## src/rtl/muller_c_pkg.sv

```systemverilog
// Shared types and constants for the Muller C-element bank.
// Holds the completion-mode encoding and the disagree-counter width.
package muller_c_pkg;

    typedef enum logic [1:0] {
        MODE_SYM  = 2'd0,
        MODE_MAJ  = 2'd1,
        MODE_ASYM = 2'd2,
        MODE_RSVD = 2'd3
    } mode_t;

    localparam int DIS_W = 16;

endpackage

```

## src/rtl/muller_c_cell.sv

```systemverilog
// One sampled C-element channel: synchroniser, mode evaluation, output
// register, saturating toggle counter and disagreement watchdog.
// Ports: clk, rst_n (sync, active-low), in_bits[INPUTS], mode[2],
//        clr_cnt, c_out, toggles[CNT_W], stuck.
module muller_c_cell
    import muller_c_pkg::*;
#(
    parameter int INPUTS      = 3,
    parameter int SYNC_STAGES = 2,
    parameter int CNT_W       = 8,
    parameter int TIMEOUT     = 16,
    parameter bit INIT        = 1'b0
) (
    input  logic              clk,
    input  logic              rst_n,
    input  logic [INPUTS-1:0] in_bits,
    input  logic [1:0]        mode,
    input  logic              clr_cnt,
    output logic              c_out,
    output logic [CNT_W-1:0]  toggles,
    output logic              stuck
);

    localparam logic [3:0] N_IN = 4'(INPUTS);
    localparam logic [3:0] HALF = 4'(INPUTS / 2);
    localparam logic [DIS_W-1:0] LIMIT = DIS_W'(TIMEOUT);

    logic [INPUTS-1:0] s;
    logic [3:0]        ones;
    logic [3:0]        zeros;
    logic              all1;
    logic              all0;
    logic              c_next;
    logic [DIS_W-1:0]  dis_cnt;
    mode_t             m;

    // Synchroniser; flops reset to INIT so c_out does not move on release
    // until real input data has propagated through.
    if (SYNC_STAGES == 0) begin : g_nosync
        assign s = in_bits;
    end else begin : g_sync
        logic [INPUTS-1:0] sync_q [SYNC_STAGES];
        always_ff @(posedge clk) begin
            if (!rst_n) begin
                for (int i = 0; i < SYNC_STAGES; i++)
                    sync_q[i] <= {INPUTS{INIT}};
            end else begin
                sync_q[0] <= in_bits;
                for (int i = 1; i < SYNC_STAGES; i++)
                    sync_q[i] <= sync_q[i-1];
            end
        end
        assign s = sync_q[SYNC_STAGES-1];
    end

    assign m    = mode_t'(mode);
    assign all1 = &s;
    assign all0 = ~|s;

    always_comb begin
        ones = '0;
        for (int i = 0; i < INPUTS; i++)
            ones = ones + 4'(s[i]);
        zeros = N_IN - ones;
    end

    // Next output: each mode only ever sets or resets; otherwise hold.
    always_comb begin
        c_next = c_out;
        unique case (m)
            MODE_MAJ: begin
                if (ones > HALF)
                    c_next = 1'b1;
                else if (zeros > HALF)
                    c_next = 1'b0;
            end
            MODE_ASYM: begin
                if (all1)
                    c_next = 1'b1;
                else if (!s[0])
                    c_next = 1'b0;
            end
            MODE_SYM, MODE_RSVD: begin
                if (all1)
                    c_next = 1'b1;
                else if (all0)
                    c_next = 1'b0;
            end
        endcase
    end

    always_ff @(posedge clk) begin
        if (!rst_n) begin
            c_out   <= INIT;
            toggles <= '0;
            dis_cnt <= '0;
        end else begin
            c_out <= c_next;

            // Clear has priority over a same-cycle toggle.
            if (clr_cnt)
                toggles <= '0;
            else if (c_next != c_out && toggles != '1)
                toggles <= toggles + 1'b1;

            if (clr_cnt || all1 || all0)
                dis_cnt <= '0;
            else if (dis_cnt != '1)
                dis_cnt <= dis_cnt + 1'b1;
        end
    end

    assign stuck = (dis_cnt >= LIMIT);

endmodule

```

## src/rtl/muller_c_bank.sv

```systemverilog
// Bank of CHANNELS independent sampled Muller C-elements.
// Ports: clk, rst_n, in_vec[CHANNELS*INPUTS], mode[2], clr_cnt,
//        c_out[CHANNELS], toggles[CHANNELS*CNT_W], stuck[CHANNELS].
module muller_c_bank
    import muller_c_pkg::*;
#(
    parameter int CHANNELS    = 4,
    parameter int INPUTS      = 3,
    parameter int SYNC_STAGES = 2,
    parameter int CNT_W       = 8,
    parameter int TIMEOUT     = 16,
    parameter bit INIT        = 1'b0
) (
    input  logic                      clk,
    input  logic                      rst_n,
    input  logic [CHANNELS*INPUTS-1:0] in_vec,
    input  logic [1:0]                mode,
    input  logic                      clr_cnt,
    output logic [CHANNELS-1:0]       c_out,
    output logic [CHANNELS*CNT_W-1:0] toggles,
    output logic [CHANNELS-1:0]       stuck
);

    for (genvar ch = 0; ch < CHANNELS; ch++) begin : g_ch
        muller_c_cell #(
            .INPUTS      (INPUTS),
            .SYNC_STAGES (SYNC_STAGES),
            .CNT_W       (CNT_W),
            .TIMEOUT     (TIMEOUT),
            .INIT        (INIT)
        ) u_cell (
            .clk     (clk),
            .rst_n   (rst_n),
            .in_bits (in_vec[ch*INPUTS +: INPUTS]),
            .mode    (mode),
            .clr_cnt (clr_cnt),
            .c_out   (c_out[ch]),
            .toggles (toggles[ch*CNT_W +: CNT_W]),
            .stuck   (stuck[ch])
        );
    end

endmodule

```

## config.mk

```make
export PLATFORM = ihp-sg13g2
export DESIGN_NAME = muller_c_bank
export DESIGN_NICKNAME = d
export VERILOG_FILES = /design/src/rtl/muller_c_pkg.sv /design/src/rtl/muller_c_cell.sv /design/src/rtl/muller_c_bank.sv
export SDC_FILE = /design/constraint.sdc
export NUM_CORES = 1
export LEC_CHECK = 0
export ABC_AREA = 1
export BUFFER_PORTS_ARGS = -buffer_cell sg13g2_buf_4
export CAP_MARGIN = 20
export CORE_MARGIN = 20
export CORE_UTILIZATION = 52
export DETAILED_ROUTE_END_ITERATION = 6
export GPL_TIMING_DRIVEN = 0
export PLACE_DENSITY = 0.73
export SKIP_LAST_GASP = 1
export SYNTH_ARGS = -nofsm -noshare
export SYNTH_HDL_FRONTEND = slang
export SYNTH_SLANG_ARGS = --single-unit
```

## constraint.sdc

```tcl
create_clock -name clk -period 2 [get_ports clk]
set_input_delay 0.5 -clock clk [delete_from_list [all_inputs] [get_ports clk]]
set_output_delay 0.5 -clock clk [all_outputs]
set_load 0.01 [all_outputs]
```

## ihp-sg13g2_excerpts/config.mk

```make
# From ihp-sg13g2/config.mk (excerpt)
# The design's config.mk overrides what is set with ?=.
export DONT_USE_CELLS += \
sg13g2_lgcp_1 \
sg13g2_sighold \
sg13g2_slgcp_1 \
sg13g2_dfrbp_2
export IO_PLACER_V ?= Metal2
export IO_PLACER_H ?= Metal3
export MIN_ROUTING_LAYER    ?= Metal2
export MAX_ROUTING_LAYER    ?= Metal5
```

## ihp-sg13g2_excerpts/tech.lef

```lef
# From ihp-sg13g2/lef/sg13g2_tech.lef (excerpt)
LAYER Metal2
  TYPE ROUTING ;
  DIRECTION VERTICAL ;
  PITCH 0.48 ;
  WIDTH 0.20 ;
END Metal2
LAYER Metal3
  TYPE ROUTING ;
  DIRECTION HORIZONTAL ;
  PITCH 0.42 ;
  WIDTH 0.20 ;
END Metal3
LAYER Metal4
  TYPE ROUTING ;
  DIRECTION VERTICAL ;
  PITCH 0.48 ;
  WIDTH 0.20 ;
END Metal4
LAYER Metal5
  TYPE ROUTING ;
  DIRECTION HORIZONTAL ;
  PITCH 0.42 ;
  WIDTH 0.20 ;
END Metal5
# From ihp-sg13g2/lef/sg13g2_stdcell.lef (excerpt)
SITE CoreSite
  CLASS CORE ;
  SIZE 0.48 BY 3.78 ;
END CoreSite
```

## ihp-sg13g2_excerpts/setRC.tcl

```tcl
# From ihp-sg13g2/setRC.tcl (excerpt)
# Resistance in kohm and capacitance in pF, per um of wire. Final timing uses extracted values instead.
set_layer_rc -layer Metal2 -resistance 2.53519E-03 -capacitance 1.69121E-04
set_layer_rc -layer Metal3 -resistance 1.54329E-03 -capacitance 1.82832E-04
set_layer_rc -layer Metal4 -resistance 6.31424E-04 -capacitance 1.66454E-04
set_layer_rc -layer Metal5 -resistance 6.84051E-04 -capacitance 8.57431E-05
set_wire_rc -signal -resistance 2.07259E-03 -capacitance 1.73072E-04
set_wire_rc -clock -resistance 2.48603E-03 -capacitance 1.44812E-04
```

## ihp-sg13g2_excerpts/cells.lib

```liberty
/* An excerpt, not the whole library; the values are those that the flow read. Cells: for some kinds
   of gate, the type with the most instances after synthesis (run 1). Some cells of the worst setup
   path after layout (run 1) are included. Delay tables are given for some arcs of that path, cut to
   the rows and columns near its slews and loads. Other cells, attributes and tables are omitted. */
/* ihp-sg13g2/lib/sg13g2_stdcell_typ_1p20V_25C.lib */
library (sg13g2_stdcell_typ_1p20V_25C) {
  delay_model : table_lookup;
  capacitive_load_unit (1,pf);
  leakage_power_unit : "1pW";
  time_unit : "1ns";
  voltage_unit : "1V";
  nom_temperature : 25;
  nom_voltage : 1.2;
  operating_conditions (sg13g2_stdcell_typ_1p20V_25C) {
    process : 1;
    temperature : 25;
    voltage : 1.2;
  }
  lu_table_template (TIMING_DELAY_7x7ds1) {
    variable_1 : input_net_transition;
    variable_2 : total_output_net_capacitance;
  }
  cell (sg13g2_buf_1) {
    area : 7.2576;
    pin (X) {
      direction : "output";
      function : "A";
      timing () {
        related_pin : "A";
        timing_sense : positive_unate;
        timing_type : combinational;
        cell_fall (TIMING_DELAY_7x7ds1) {
          index_1 ("0.0186, 0.0966");
          index_2 ("0.0234, 0.039");
          values ( \
            "0.107891, 0.142774", \
            "0.142136, 0.177085" \
          );
        }
      }
    }
    pin (A) {
      direction : "input";
      capacitance : 0.00226339;
    }
  }
  cell (sg13g2_dfrbpq_1) {
    area : 48.9888;
    cell_leakage_power : 510.516;
    pin (Q) {
      direction : "output";
      function : "IQ";
      timing () {
        related_pin : "CLK";
        timing_sense : non_unate;
        timing_type : rising_edge;
        cell_rise (TIMING_DELAY_7x7ds1) {
          index_1 ("0.0186, 0.0966, 0.174");
          index_2 ("0.001, 0.0234");
          values ( \
            "0.156312, 0.221556", \
            "0.193883, 0.259702", \
            "0.219552, 0.28525" \
          );
        }
      }
    }
    pin (CLK) {
      direction : "input";
      capacitance : 0.00276968;
    }
    pin (D) {
      direction : "input";
      capacitance : 0.00141962;
    }
    pin (RESET_B) {
      direction : "input";
      capacitance : 0.00508666;
    }
    ff (IQ,IQN) {
      clear : "RESET_B'";
      clocked_on : "CLK";
      next_state : "D";
    }
  }
  cell (sg13g2_inv_1) {
    area : 5.4432;
    cell_leakage_power : 63.0032;
    pin (Y) {
      direction : "output";
      function : "!(A)";
    }
    pin (A) {
      direction : "input";
      capacitance : 0.00286745;
    }
  }
  cell (sg13g2_nand2_1) {
    area : 7.2576;
    cell_leakage_power : 81.2456;
    pin (Y) {
      direction : "output";
      function : "!(A*B)";
    }
    pin (A) {
      direction : "input";
      capacitance : 0.00288593;
    }
    pin (B) {
      direction : "input";
      capacitance : 0.00297812;
    }
  }
  cell (sg13g2_nand3_1) {
    area : 9.072;
    pin (Y) {
      direction : "output";
      function : "!(A*B*C)";
      timing () {
        related_pin : "A";
        timing_sense : negative_unate;
        timing_type : combinational;
        cell_rise (TIMING_DELAY_7x7ds1) {
          index_1 ("0.0186, 0.0966, 0.174");
          index_2 ("0.001, 0.0234");
          values ( \
            "0.0256186, 0.0893872", \
            "0.0492942, 0.132368", \
            "0.0610425, 0.166523" \
          );
        }
      }
    }
    pin (A) {
      direction : "input";
      capacitance : 0.00287977;
    }
    pin (B) {
      direction : "input";
      capacitance : 0.00300949;
    }
    pin (C) {
      direction : "input";
      capacitance : 0.00297917;
    }
  }
  cell (sg13g2_nor2_1) {
    area : 7.2576;
    cell_leakage_power : 82.9235;
    pin (Y) {
      direction : "output";
      function : "!(A+B)";
    }
    pin (A) {
      direction : "input";
      capacitance : 0.00304068;
    }
    pin (B) {
      direction : "input";
      capacitance : 0.00291906;
    }
  }
  cell (sg13g2_nor2b_2) {
    area : 12.7008;
    pin (Y) {
      direction : "output";
      function : "!(A+!B_N)";
      timing () {
        related_pin : "A";
        timing_sense : negative_unate;
        timing_type : combinational;
        cell_rise (TIMING_DELAY_7x7ds1) {
          index_1 ("0.0966, 0.174");
          index_2 ("0.001, 0.0468, 0.078");
          values ( \
            "0.0513053, 0.202243, 0.292557", \
            "0.0617032, 0.235822, 0.327424" \
          );
        }
      }
    }
    pin (A) {
      direction : "input";
      capacitance : 0.00567165;
    }
    pin (B_N) {
      direction : "input";
      capacitance : 0.00268047;
    }
  }
}
```

# Word-level counts from Yosys, hierarchy flattened
# Memory sizes are Yosys's and may differ from the RTL's.
# Cells that the tools add are included.
# classes
addsub	20
n_lt_le_gt_ge	12
n_eq_ne	15
mux	38
n_bitwise	9
reduce_logical	31
# op_table
cell	n
16-bit by 1-bit adder with 16-bit output (second input constant)	4
16-bit by 5-bit >= comparator with 1-bit output (second input constant)	4
16-bit != test (second input constant)	4
8-bit by 1-bit adder with 8-bit output (second input constant)	4
4-bit by 1-bit > comparator with 1-bit output (second input constant)	8
8-bit != test (second input constant)	4
1-bit two-way mux	26
3-bit two-way mux	8
4-bit by 1-bit adder with 4-bit output	4
2-bit by 4-bit subtractor with 4-bit output (first input constant)	4
1-bit case mux with 3 select lines	4
3-bit AND reduction	4
2-bit OR reduction	6
3-bit OR reduction	4
1-bit by 1-bit adder with 2-bit output	4
1-bit logical OR	8
1-bit OR	8
2-bit == test (second input constant)	2
1-bit logical AND	4
1-bit zero test	4
1-bit != test	4
2-bit by 1-bit == test with 1-bit output (second input constant)	1
2-bit zero test	1
1-bit inverter	1
# totals
ff_bits	100
ram_bits	24
in_bits	17
output_inout_bits	40
wordCells	141
memories	4
# mem_list
name	depth	width	rd	rd_ports_with_merged_regs	write_ports	line	source
g_ch[0].u_cell.g_sync.sync_q	2	3	2	0	2	muller_c_cell.sv:42	logic [INPUTS-1:0] sync_q [SYNC_STAGES];
g_ch[1].u_cell.g_sync.sync_q	2	3	2	0	2	muller_c_cell.sv:42	
g_ch[2].u_cell.g_sync.sync_q	2	3	2	0	2	muller_c_cell.sv:42	
g_ch[3].u_cell.g_sync.sync_q	2	3	2	0	2	muller_c_cell.sv:42	

# Logic depth before layout (Yosys ltp)
# Gate-level depths: netlist (run 1).
# An unclocked memory read counts as a cell.
# logic_depth
word_depth	10
depth_mapped	15
ltp_nobuf	14

# By module
# Synthesis (run 1) repeated with hierarchy kept, for this count alone.
# unflattened
hier_cells	754
hier_area_um2	11474.2
# modules_own_cells
module	n_inst	cells_each	area_each_um2	seq_area_each_um2
muller_c_cell at g_ch[1].u_cell ...	3	189	2872.2	1518.7
muller_c_cell at g_ch[0].u_cell	1	187	2857.6	1518.7

# Least setup slack after synthesis (run 1)
# No wires, ideal clock.
# synth_timing
path_type	input to register
from	input mode[0]
to	register g_ch[2].u_cell.toggles[3]
setup_ns	0.130
arrival_ns	1.376
t_required_ns	1.870
setup_slack_ns	0.494
path_stages	10
path_buffers	0
path_cell_list	nor2b_1 inv_1 nand3b_1 nand2_1 xor2_1 inv_1 nand2_1 nor2_1 nor2_1 nor3_1
# synth_via
elab_chain_cells	5
word_cells_on_any_way	8
cone_classes	eq/ne: 4; mux: 1; reduce/logical: 3
# synth_rtl
item	line	source
start, declared	muller_c_bank.sv:17	input logic [1:0] mode,
2-bit == test / 2-bit zero test (equally long branches)	muller_c_cell.sv:70	unique case (m)
2-bit OR reduction	muller_c_cell.sv:70	
1-bit case mux with 3 select lines (*)	muller_c_cell.sv:70	
1-bit != test (*)	muller_c_cell.sv:103	else if (c_next != c_out && toggles != '1)
1-bit logical AND (*)	muller_c_cell.sv:103	
end signal, assigned	muller_c_cell.sv:104	toggles <= toggles + 1'b1;
end, declared	muller_c_cell.sv:20	output logic [CNT_W-1:0] toggles,
# Mark *: on every way between the ends. The rest lies on a longest branch, timed or not.
# A chain may end at the register's enable or synchronous reset.

# Worst setup path in the final report (run 1)
# layout_timing
from	register g_ch[0].u_cell.dis_cnt[0]
to	register g_ch[0].u_cell.dis_cnt[3]
# layout_via
elab_chain_cells	1
word_cells_on_any_way	2
cone_classes	add/sub: 1; eq/ne: 1
# layout_rtl
item	line	source
start, declared	muller_c_cell.sv:34	logic [DIS_W-1:0] dis_cnt;
start signal, assigned	muller_c_cell.sv:109	dis_cnt <= dis_cnt + 1'b1;
16-bit by 1-bit adder with 16-bit output / 16-bit != test (equally long branches)	muller_c_cell.sv:109, muller_c_cell.sv:108	
# Parallel ways exist; a longest one is shown, timed or not.

# Cells and area after synthesis (run 1), for the excerpt's cell types
# synth_cells_by_type
lib_cell	n	area_um2
inv_1	127	691.3
dfrbpq_1	124	6074.6
nand2_1	114	827.4
nor2_1	78	566.1
nand3_1	41	372.0
buf_1	20	145.2
nor2b_2	1	12.7
types not in the excerpt (22)	217	2282.5
total	722	10971.7

# Worst setup path after layout (run 1), arc by arc
# Loads are pin plus wire capacitance. Wire resistance can move a delay away from a plain table lookup.
# layout_launch
path_type	register to register
launch_clk_at_ns	0.3610
# layout_path_arcs
lib_cell	arc	edges	input_wire_delay_ns	input_slew_ns	load_cap_pF	cell_delay_ns	out_arrival_ns
dfrbpq_1	CLK->Q	rise->rise	0.0000	0.0229	0.0173	0.2059	0.5669
nand3_1	A->Y	rise->fall	0.0003	0.0783	0.0153	0.1561	0.7233
nor3_2	C->Y	fall->rise	0.0001	0.1499	0.0258	0.2006	0.9239
and2_1	A->X	rise->rise	0.0004	0.2010	0.0080	0.1470	1.0713
nand2_1	A->Y	rise->fall	0.0001	0.0494	0.0064	0.0634	1.1348
nor2_1	B->Y	fall->rise	0.0000	0.0514	0.0119	0.1119	1.2467
nand2_1	A->Y	rise->fall	0.0001	0.1159	0.0135	0.1221	1.3690
nor2b_2	A->Y	fall->rise	0.0001	0.1007	0.0137	0.0939	1.4630
nand2_2	A->Y	rise->fall	0.0001	0.0832	0.0182	0.0891	1.5521
buf_4	A->X	fall->fall	0.0001	0.0729	0.0121	0.0962	1.6485
buf_1	A->X	fall->fall	0.0001	0.0258	0.0375	0.1421	1.7906
nand3_1	A->Y	fall->rise	0.0006	0.1211	0.0105	0.0914	1.8826
nand2_1	A->Y	rise->fall	0.0001	0.0718	0.0070	0.0740	1.9568
a21oi_1	B1->Y	fall->rise	0.0001	0.0626	0.0049	0.0836	2.0405
# layout_path_end
arrival_ns	2.0405
t_required_ns	2.2326
setup_slack_ns	0.1921

==> flow_summary_export.csv, run 1 <==
group,metric,value,unit
power,p_int,5.82,mW
synth,ys_seq_area_share,55.4,%
power,p_per_area,481,nW/um^2
routing,route.metal4.wl,387,um
global_routing,track_usage,7.56,%
setup_path,cp.required,2.23,ns
synth,synth_most_common_cell,"inv_1",
setup_path,cp_data_arrival_time,2.04,ns
die,rows,37,
global_routing,gr-total-overflow,0,
timing,setup_viol,0,
global_routing,grt_start_max_net_pins,17,
setup_path,cp_common_cell,"nand2_1",
timing,fin_crit,1.81,ns
setup_path,slowest_stage,"dfrbpq_1",
die,num_io_pins,57,
clocking,cts.sinks,124,
routing,ant_nets,0,
timing,max_freq,553,MHz
timing,slew_viol_final,0,
hold_path,hold_class,"register to register",
placed_design,pre_cts_ws,-0.0163,ns
setup_path,path_class,"register to register",
synth,synth_warnings,1,
timing,clock_skew,0.00516,ns
run_status,violations,"fanout limit",
die,die_area,34300,um^2
setup_path,worstPathMaxFanout,8,
clocking,clk_latency,0.36,ns
routing,wl_metal2,10.8,mm
global_routing,grt_pass1_vias,4964,
synth,netlist_instances,722,
final_layout,diodes,0,
routing,drt_wl_total,18.3,mm
clocking,cts_htree_levels,5,
timing,max-slew-margin-rel,88.5,%
clocking,cts-root-buf,"buf_8",
synth,synth_largest_area_cell,"dfrbpq_1",
timing,rsz0062_at_grt,"false",
synth,synth_top_area_share,55.4,%
die,core_area,20300,um^2
power,swShare,15.4,%
synth,netlist_top_cells_area,"dfrbpq_1 (55%), nand2_1 (7.5%), inv_1 (6.3%), a21oi_1 (6.3%), nor2_1 (5.2%)",
setup_path,critPathMaxStageDelay,0.21,ns
placed_design,io_buffers,55,
clocking,hold_buffers,0,
global_routing,antenna_found_initial,0,
timing,tightest_slew,0.289,ns
timing,post-route-period-util,90.4,%
final_layout,fin_nets,984,
die,tapCellCount,0,
final_layout,drive_above_1_share,13.7,%
clocking,cts_tree,"done",
power,p_seq_share,49.6,%
die,start_util,54.1,%
setup_path,start_kind,"register",
synth,synthTopCellsByCount,"inv_1 (127), dfrbpq_1 (124), nand2_1 (114)",
die,die_h,185,um
routing,wl_metal3,7.05,mm
clocking,cts_buffers,49,
routing,first_pass_iters,4,
final_layout,fin_util,70.6,%
clocking,cts_max_path_buffers,3,
synth,ys_ff_latch,124,
synth,yosys_most_used_dff,"dfrbpq_1",
setup_path,end_kind,"register",
timing,hold_violations,0,
timing,drv_fanout,1,
timing,tns,0,ns
final_layout,areaGrowthSynthToFinish,30.4,%
setup_path,crit_chain,"nand3_1 > nor3_2 > and2_1 > nand2_1 > nor2_1 > nand2_1 > nor2b_2 > nand2_2 > buf_4 > buf_1 > nand3_1 > nand2_1 > a21oi_1",
run_status,outcome,"complete, but fails checks",
timing,setup_ws,0.192,ns
die,die_width,185,um
power,p_switching,1.06,mW
power,leakagePower,461,nW
routing,avgRoutedWirePerCell,18.8,um
synth,syn-mean-instance-area,15.2,um^2
routing,drt_iter0_markers,241,
synth,syn-cell-area,11000,um^2
power,clkPwrFrac,48.1,%
placed_design,dp_hpwl,13.5,mm
flow_run,cap_viol_max_count,0,
placed_design,routabilityCongestion,0.508,
routing,via_count,4950,
routing,drc,0,
global_routing,grt_pass1_wl,30.2,mm
synth,synthDistinctLibCells,29,
routing,via_per_inst,5.11,
power,irDropWorstVdd,4.47,mV
power,combPwrFrac,2.3,%
final_layout,fillers,960,
clocking,clk_pin_slew,0.02,ns
==> cells by family (layout without fill, tap and decap cells) <==
kind of cell | Yosys count | after routing | synth area share [%]
AO/OA/AOI/OAI | 92 | 92 | 7.71
XOR/XNOR | 31 | 31 | 4.10
buffers and inverters | 152 | 276 | 8.17
flip-flops | 124 | 124 | 55.4
other | 1 | 124 | 0.0661
AND/OR/NAND/NOR | 322 | 322 | 24.6
==> repair_timing <==
item	CTS	global route
gates resized for setup	0	0
setup endpoints to repair	0	6
setup buffers	0	2
==> power by group through the flow <==
stage	clock network, mW	logic (mW)	registers (mW)
global route	3.48	0.182	3.41
CTS	3.34	0.156	3.41
floorplan	0	0.0968	3.43
detailed placement	0	0.155	3.44
global placement	0	0.145	3.44
finish	3.31	0.159	3.41
==> registers in the layout, indices dropped and copies added, names as in the netlist <==
register,cells
g_ch.u_cell.toggles,32
g_ch.u_cell.g_sync.sync_q,24
g_ch.u_cell.c_out,4
g_ch.u_cell.dis_cnt,64
==> cells in the final DEF (no fill, tap or decap), types with 2 or more instances in the layout <==
| cell type | netlist | layout |
|---|---|---|
| tiehi | 1 | 124 |
| nand2_1 | 114 | 114 |
| inv_1 | 127 | 131 |
| buf_4 | 3 | 58 |
| buf_2 | 1 | 2 |
| nor2_1 | 78 | 78 |
| nor4_1 | 12 | 12 |
| nand4_1 | 5 | 5 |
| nor2b_1 | 8 | 8 |
| buf_8 | 0 | 33 |
| a21oi_1 | 76 | 76 |
| nand2b_2 | 2 | 2 |
| xnor2_1 | 24 | 24 |
| nor3_1 | 26 | 26 |
| buf_1 | 20 | 35 |
| o21ai_1 | 14 | 14 |
| nand2_2 | 11 | 11 |
| nor3_2 | 5 | 5 |
| nand3b_1 | 4 | 4 |
| nand2b_1 | 7 | 7 |
| nand3_1 | 41 | 41 |
| dfrbpq_1 | 124 | 124 |
| and2_1 | 4 | 4 |
| nor2_2 | 3 | 3 |
| buf_16 | 0 | 16 |
| xor2_1 | 7 | 7 |
==> per-stage QoR <==
stage          cells  area (um^2)  hold WS, ns  power (mW)
6_report         969        14300        0.254        6.88
3_3_place_gp     900        12700        0.244        3.58
3_5_place_dp     914        12800        0.247        3.59
2_1_floorplan    845        11900        0.241        3.53
4_1_cts          967        14300        0.254        6.91
5_1_grt          969        14300        0.264        7.07
==> layout make-up <==
cell class | count | area (um^2) | share of cell area (%)
inverter | 128 | 699 | 4.88
buffer | 24 | 198 | 1.38
tie | 124 | 900 | 6.29
clock inverter | 4 | 21.8 | 0.152
timing repair buffer | 71 | 916 | 6.40
clock buffer | 49 | 1500 | 10.5
multi-input combinational | 445 | 3990 | 27.9
sequential | 124 | 6070 | 42.5
==> final timing paths <==
| kind | cells after the start | slack [ns] | end | startpoint |
|---|---|---|---|---|
| worst min register to register | 2 | 0.25 | g_ch[1].u_cell.g_sync.sync_q[0][3] | g_ch[1].u_cell.g_sync.sync_q[0][0] |
| worst max-delay path | 13 | 0.19 | g_ch[0].u_cell.dis_cnt[3] | g_ch[0].u_cell.dis_cnt[0] |
| worst min-delay path | 2 | 0.25 | g_ch[1].u_cell.g_sync.sync_q[0][3] | g_ch[1].u_cell.g_sync.sync_q[0][0] |
| worst max register to register | 13 | 0.19 | g_ch[0].u_cell.dis_cnt[3] | g_ch[0].u_cell.dis_cnt[0] |
==> critical path, delay by kind of cell, from the launching register on <==
family | cells | cell delay [ns]
AO/OA/AOI/OAI | 1 | 0.08
buffers and inverters | 2 | 0.24
flip-flops | 1 | 0.21
AND/OR/NAND/NOR | 10 | 1.14
==> layer usage <==
metal	vias up	part of all wire (%)	track usage, %
Metal5	-	0	0
Metal4	0	2.1	0.0528
Metal3	79	39	10.5
Metal2	2133	59	20.9
Metal1	2738	-	-
Note: power is estimated with default switching activity, not from simulation.
==> run 2, diff against run 1 <==
--- a/config.mk
+++ b/config.mk
@@ -12,8 +12,9 @@
 export CORE_UTILIZATION = 52
 export DETAILED_ROUTE_END_ITERATION = 6
 export GPL_TIMING_DRIVEN = 0
-export PLACE_DENSITY = 0.73
+export PLACE_DENSITY_LB_ADDON = 0.12
 export SKIP_LAST_GASP = 1
 export SYNTH_ARGS = -nofsm -noshare
 export SYNTH_HDL_FRONTEND = slang
+export SYNTH_HIERARCHICAL = 1
 export SYNTH_SLANG_ARGS = --single-unit
==> flow_summary_export.csv, run 2 <==
group,metric,value,unit
run_status,outcome,"complete, but fails checks",
run_status,violations,"fanout limit",
timing,slew_viol_final,0,
clocking,cts_buffers,49,
die,die_width,189,um
routing,drt_iter0_markers,266,
placed_design,routabilityCongestion,0.517,
synth,syn-cell-area,11500,um^2
timing,tightest_slew,0.322,ns
setup_path,r2r_slack,0.35,ns
clocking,cts.sinks,124,
power,irDropWorstVdd,5.58,mV
placed_design,pre_cts_ws,-0.287,ns
clocking,hold_buffers,0,
synth,synth_top_area_share,52.9,%
final_layout,areaGrowthSynthToFinish,28.9,%
synth,synth_most_common_cell,"nand2_1",
final_layout,reg_top3,"g_ch.u_cell/dis_cnt (64), g_ch.u_cell/toggles (32), g_ch.u_cell/g_sync.sync_q (24)",
global_routing,grt.busiest_layer,"Metal2",
setup_path,cp_data_arrival_time,2.07,ns
synth,netlist_top_cells_area,"dfrbpq_1 (53%), nand2_1 (9.4%), inv_1 (5.7%), a21oi_1 (5.6%), nor2_1 (4.2%)",
synth,synthDistinctLibCells,25,
synth,netlist_instances,754,
routing,wl_metal3,7.37,mm
synth,syn-mean-instance-area,15.2,um^2
setup_path,path_class,"input port to register",
timing,post-route-period-util,91.5,%
timing,tns,0,ns
die,rows,38,
timing,holdWs,0.251,ns
timing,drv_fanout,1,
setup_path,end_kind,"register",
global_routing,gr-total-overflow,0,
clocking,cts_tree,"done",
setup_path,worstPathMaxFanout,8,
synth,synth_warnings,7,
final_layout,fin_util,69.4,%
routing,via_per_inst,5.15,
timing,max_freq,547,MHz
timing,fin_crit,1.83,ns
final_layout,mostFrequentLayoutCell,"nand2_1",
final_layout,mostFrequentLayoutCells,"nand2_1 (148), inv_1 (124), dfrbpq_1 (124), tiehi (124), a21oi_1 (71)",
global_routing,grt_pass1_vias,5093,
clocking,clk_pin_slew,0.02,ns
global_routing,track_usage,7.04,%
hold_path,hold_class,"register to register",
synth,synth_largest_area_cell,"dfrbpq_1",
final_layout,fin_nets,1012,
clocking,cts-root-buf,"buf_8",
routing,route.metal4.wl,486,um
setup_path,cp.required,2.24,ns
die,die_h,189,um
routing,wl_metal2,10.4,mm
flow_run,cap_viol_max_count,0,
power,p_per_area,464,nW/um^2
global_routing,antenna_found_initial,0,
final_layout,regMostFlops,"g_ch.u_cell/dis_cnt",
die,start_util,53.9,%
synth,ys_seq_area_share,52.9,%
global_routing,use_metal4,0,%
placed_design,io_buffers,56,
timing,rsz0062_at_grt,"false",
routing,ant_nets,0,
die,die_area,35500,um^2
clocking,clk_latency,0.36,ns
synth,synthTopCellsByCount,"nand2_1 (148), dfrbpq_1 (124), inv_1 (120)",
timing,setup_ws,0.171,ns
setup_path,r2r_cells,11,
final_layout,drive_above_1_share,15.5,%
placed_design,dp_hpwl,14.0,mm
clocking,cts_htree_levels,5,
routing,avgRoutedWirePerCell,18.3,um
global_routing,grt_start_max_net_pins,17,
clocking,cts_max_path_buffers,3,
timing,setup_viol,0,
hold_path,whs_path_depth,2,
die,num_io_pins,57,
die,core_area,21300,um^2
routing,drc,0,
final_layout,diodes,0,
timing,clock_skew,0.00552,ns
global_routing,grtUsagemetal2,18.6,%
routing,drt_wl_total,18.3,mm
timing,max-slew-margin-rel,87.1,%
synth,yosys_most_used_dff,"dfrbpq_1",
global_routing,gr-usage-metal3,10.5,%
die,tapCellCount,0,
synth,ys_ff_latch,124,
setup_path,start_kind,"input port",
routing,via_count,5134,
power,leakagePower,498,nW
timing,hold_violations,0,
final_layout,largest_reg_flops,64,
routing,first_pass_iters,4,
global_routing,grt_pass1_wl,29.9,mm
## run 2: critical path, stage by stage
cell and delay [ns]:
buf_4 0.07, buf_1 0.14, buf_1 0.19, inv_1 0.07, nor2_1 0.09, inv_1 0.16
nor3_1 0.30, buf_1 0.18, buf_1 0.21, nand2_1 0.10, nor2b_1 0.06
## run 2: final timing paths
check / from / end
max: rst_n / g_ch[0].u_cell/dis_cnt[9]
min reg2reg: g_ch[3].u_cell/g_sync.sync_q[0][0] / g_ch[3].u_cell/g_sync.sync_q[0][3]
max reg2reg: g_ch[1].u_cell/dis_cnt[0] / g_ch[1].u_cell/dis_cnt[4]
min: g_ch[3].u_cell/g_sync.sync_q[0][0] / g_ch[3].u_cell/g_sync.sync_q[0][3]
## run 2: per-stage QoR
stage / cells / power, mW / area, um^2
2_1_floorplan: 874 / 3.53 / 12300
3_3_place_gp: 930 / 3.59 / 13200
3_5_place_dp: 944 / 3.60 / 13300
4_1_cts: 997 / 6.91 / 14800
5_1_grt: 997 / 7.07 / 14800
6_report: 997 / 6.86 / 14800
## run 2: logic make-up after synthesis
family,synth area share [%]
and+or+nand+nor,28.7
buffers and inverters,8.03
DFF,52.9
AOI/OAI and AO/OA,7.89
xor gates and xnor gates,2.15
other,0.253
## run 2: what timing repair did
item                                    4_1_cts  5_1_grt
setup buffers                                 0        0
gates resized for setup                       0        1
endpoints found under the setup margin        0        3
## run 2: area by class of cell
type | instances | area, um^2
multi-input combinational | 494 | 4460
fill | 1016 | 6510
inverter | 120 | 653
clock buffer | 49 | 1500
buffer | 12 | 269
sequential | 124 | 6070
tie | 124 | 900
clock inverter | 4 | 21.8
timing repair buffer | 70 | 914
## run 2: report_power, final
part	switching (mW)	internal (mW)
logic	0.106	0.0586
clock network	0.916	2.37
registers	0.0136	3.40
total	1.04	5.83
## run 2: per-layer routing
layer | part of all wire (%) | up-vias
Metal1 | - | 2881
Metal2 | 57 | 2167
Metal3 | 40 | 86
Metal4 | 2.7 | 0
Metal5 | 0 | -
==> run 3, diff against run 2 <==
--- a/config.mk
+++ b/config.mk
@@ -9,7 +9,8 @@
 export BUFFER_PORTS_ARGS = -buffer_cell sg13g2_buf_4
 export CAP_MARGIN = 20
 export CORE_MARGIN = 20
-export CORE_UTILIZATION = 52
+export CORE_UTILIZATION = 30
+export CTS_BUF_LIST = sg13g2_buf_8
 export DETAILED_ROUTE_END_ITERATION = 6
 export GPL_TIMING_DRIVEN = 0
 export PLACE_DENSITY_LB_ADDON = 0.12
==> flow_summary_export.csv, run 3 (synthesis results as in run 2) <==
group,metric,value,unit
run_status,outcome,"complete, but fails checks",
run_status,violations,"fanout limit",
hold_path,hold_class,"register to register",
setup_path,r2r_cells,11,
final_layout,fillers,2458,
clocking,cts-root-buf,"buf_8",
timing,max_freq,548,MHz
die,start_util,30.5,%
routing,wl_metal2,10.5,mm
clocking,cts_buffers,49,
final_layout,areaGrowthSynthToFinish,26.5,%
timing,max-slew-margin-rel,86.7,%
routing,wl_metal3,8.42,mm
clocking,clk_latency,0.30,ns
die,die_h,236,um
die,rows,51,
hold_path,whs_path_depth,2,
placed_design,routabilityCongestion,0.493,
setup_path,r2r_end,"g_ch[1].u_cell/dis_cnt[4]",
power,total_power,6.22,mW
final_layout,reg_top3,"g_ch.u_cell/dis_cnt (64), g_ch.u_cell/toggles (32), g_ch.u_cell/g_sync.sync_q (24)",
setup_path,path_class,"input port to register",
flow_run,cap_viol_max_count,0,
final_layout,regMostFlops,"g_ch.u_cell/dis_cnt",
timing,fin_crit,1.82,ns
clocking,hold_buffers,0,
timing,slew_viol_final,0,
power,p_int,5.25,mW
timing,tightest_slew,0.334,ns
routing,route.metal4.wl,184,um
timing,rsz0062_at_grt,"true",
global_routing,grt_pass1_wl,31.4,mm
routing,drt_iter0_markers,172,
setup_path,cp.required,2.18,ns
global_routing,grt_pass1_vias,5322,
routing,via_count,5078,
routing,avgRoutedWirePerCell,19.1,um
final_layout,design_area,14500,um^2
final_layout,largest_reg_flops,64,
die,die_area,55500,um^2
final_layout,diodes,0,
final_layout,mostFrequentLayoutCell,"nand2_1",
clocking,cts_htree_levels,5,
timing,tns,0,ns
die,tapCellCount,0,
timing,clock_skew,0.00532,ns
setup_path,slowest_stage,"buf_1",
global_routing,grt_start_max_net_pins,17,
setup_path,worstPathMaxFanout,8,
routing,ant_nets,0,
setup_path,crit_chain,"buf_4 > buf_1 > buf_1 > buf_2 > inv_1 > nor2_1 > inv_2 > nor3_2 > buf_1 > buf_1 > nand2_1 > nor2_1",
placed_design,dp_hpwl,14.2,mm
clocking,cts.sinks,124,
routing,drc,0,
die,num_io_pins,57,
setup_path,cp_data_arrival_time,2.00,ns
timing,post-route-period-util,91.2,%
hold_path,holdCritStartpoint,"g_ch[0].u_cell/g_sync.sync_q[0][0]",
power,p_seq_share,54.8,%
clocking,cts_tree,"done",
final_layout,drive_above_1_share,16.5,%
setup_path,start_kind,"input port",
power,p_switching,965,uW
setup_path,cp-startpoint,"rst_n",
setup_path,cp_common_cell,"buf_1",
power,irDropWorstVdd,5.12,mV
power,leakagePower,1500,nW
clocking,clk_pin_slew,0.03,ns
routing,via_per_inst,5.07,
power,clkPwrFrac,42.4,%
timing,setup_viol,0,
final_layout,mostFrequentLayoutCells,"nand2_1 (148), dfrbpq_1 (124), tiehi (124)",
power,swShare,15.5,%
clocking,cts_max_path_buffers,3,
power,p_per_area,428,nW/um^2
placed_design,io_buffers,56,
routing,first_pass_iters,4,
setup_path,end_kind,"register",
setup_path,critPathMaxStageDelay,0.19,ns
setup_path,r2r-start,"g_ch[1].u_cell/dis_cnt[1]",
timing,hold_violations,0,
final_layout,fin_nets,1016,
placed_design,postPlaceCellArea,13300,um^2
timing,drv_fanout,1,
hold_path,worstHoldEndpoint,"g_ch[0].u_cell/g_sync.sync_q[0][3]",
die,core_area,37700,um^2
timing,holdWs,0.250,ns
global_routing,gr-total-overflow,0,
routing,drt_wl_total,19.1,mm
die,die_width,236,um
global_routing,track_usage,4.84,%
global_routing,antenna_found_initial,0,
setup_path,r2r_slack,0.34,ns
power,combPwrFrac,2.7,%
==> run 3: cell types whose count changed in the layout (fill, tap and decap cells not counted), sizes merged <==
cell and change:
buf +4
==> run 3: final cells by class <==
cell class                      count  area, um^2  area share [%]
Tie cell                          124         900            6.20
Sequential cell                   124        6070            41.9
Multi-Input combinational cell    494        4490            30.9
Clock buffer                       49        1160            7.96
Inverter                          120         655            4.51
Timing Repair Buffer               74         949            6.54
Buffer                             12         269            1.85
Clock inverter                      4        21.8           0.150
==> run 3: repair_timing <==
item / in CTS / in global routing
pin swaps: 1 / 2
setup buffers: 1 / 2
endpoints found under the setup margin: 39 / 22
gates resized for setup: 6 / 5
==> run 3: power by group through the flow <==
stage / sequential (mW) / combinational [mW] / clock, mW
2_1_floorplan: 3.43 / 0.100 / 0
3_5_place_dp: 3.44 / 0.166 / 0
4_1_cts: 3.41 / 0.169 / 2.71
3_3_place_gp: 3.44 / 0.161 / 0
6_report: 3.41 / 0.169 / 2.64
5_1_grt: 3.41 / 0.194 / 2.83
==> run 3: metal layers <==
metal / GRT usage [%] / up-vias / share of wire, %
Metal5: 0 / - / 0
Metal4: 0 / 0 / 0.96
Metal3: 7.78 / 32 / 44
Metal2: 12.0 / 2158 / 55
Metal1: - / 2888 / -
==> run 3: through the flow <==
stage,instances,util [%],setup WS (ns)
floorplan,874,-,0.549
global placement,930,34.9,-0.0685
detailed placement,945,35.2,-0.642
CTS,999,38.5,0.00108
global route,1001,38.5,-0.0143
finish,1001,38.5,0.175
==> run 3: worst max-delay path: cells and delay by family <==
family,cells,cell delay (ns)
buffers and inverters,8,1.04
and+or+nand+nor,4,0.45
==> run 3: worst max path at each step <==
stage,endpoint,slack [ns],cells past startpoint
after detailed placement,g_ch[2].u_cell/dis_cnt[1],-0.64,12
after floorplan,g_ch[0].u_cell/toggles[0],0.55,8
final,g_ch[0].u_cell/dis_cnt[1],0.18,12
after global routing,g_ch[0].u_cell/dis_cnt[1],-0.01,12
after global placement,g_ch[2].u_cell/dis_cnt[14],-0.07,8
after CTS,g_ch[2].u_cell/dis_cnt[1],0.001,12
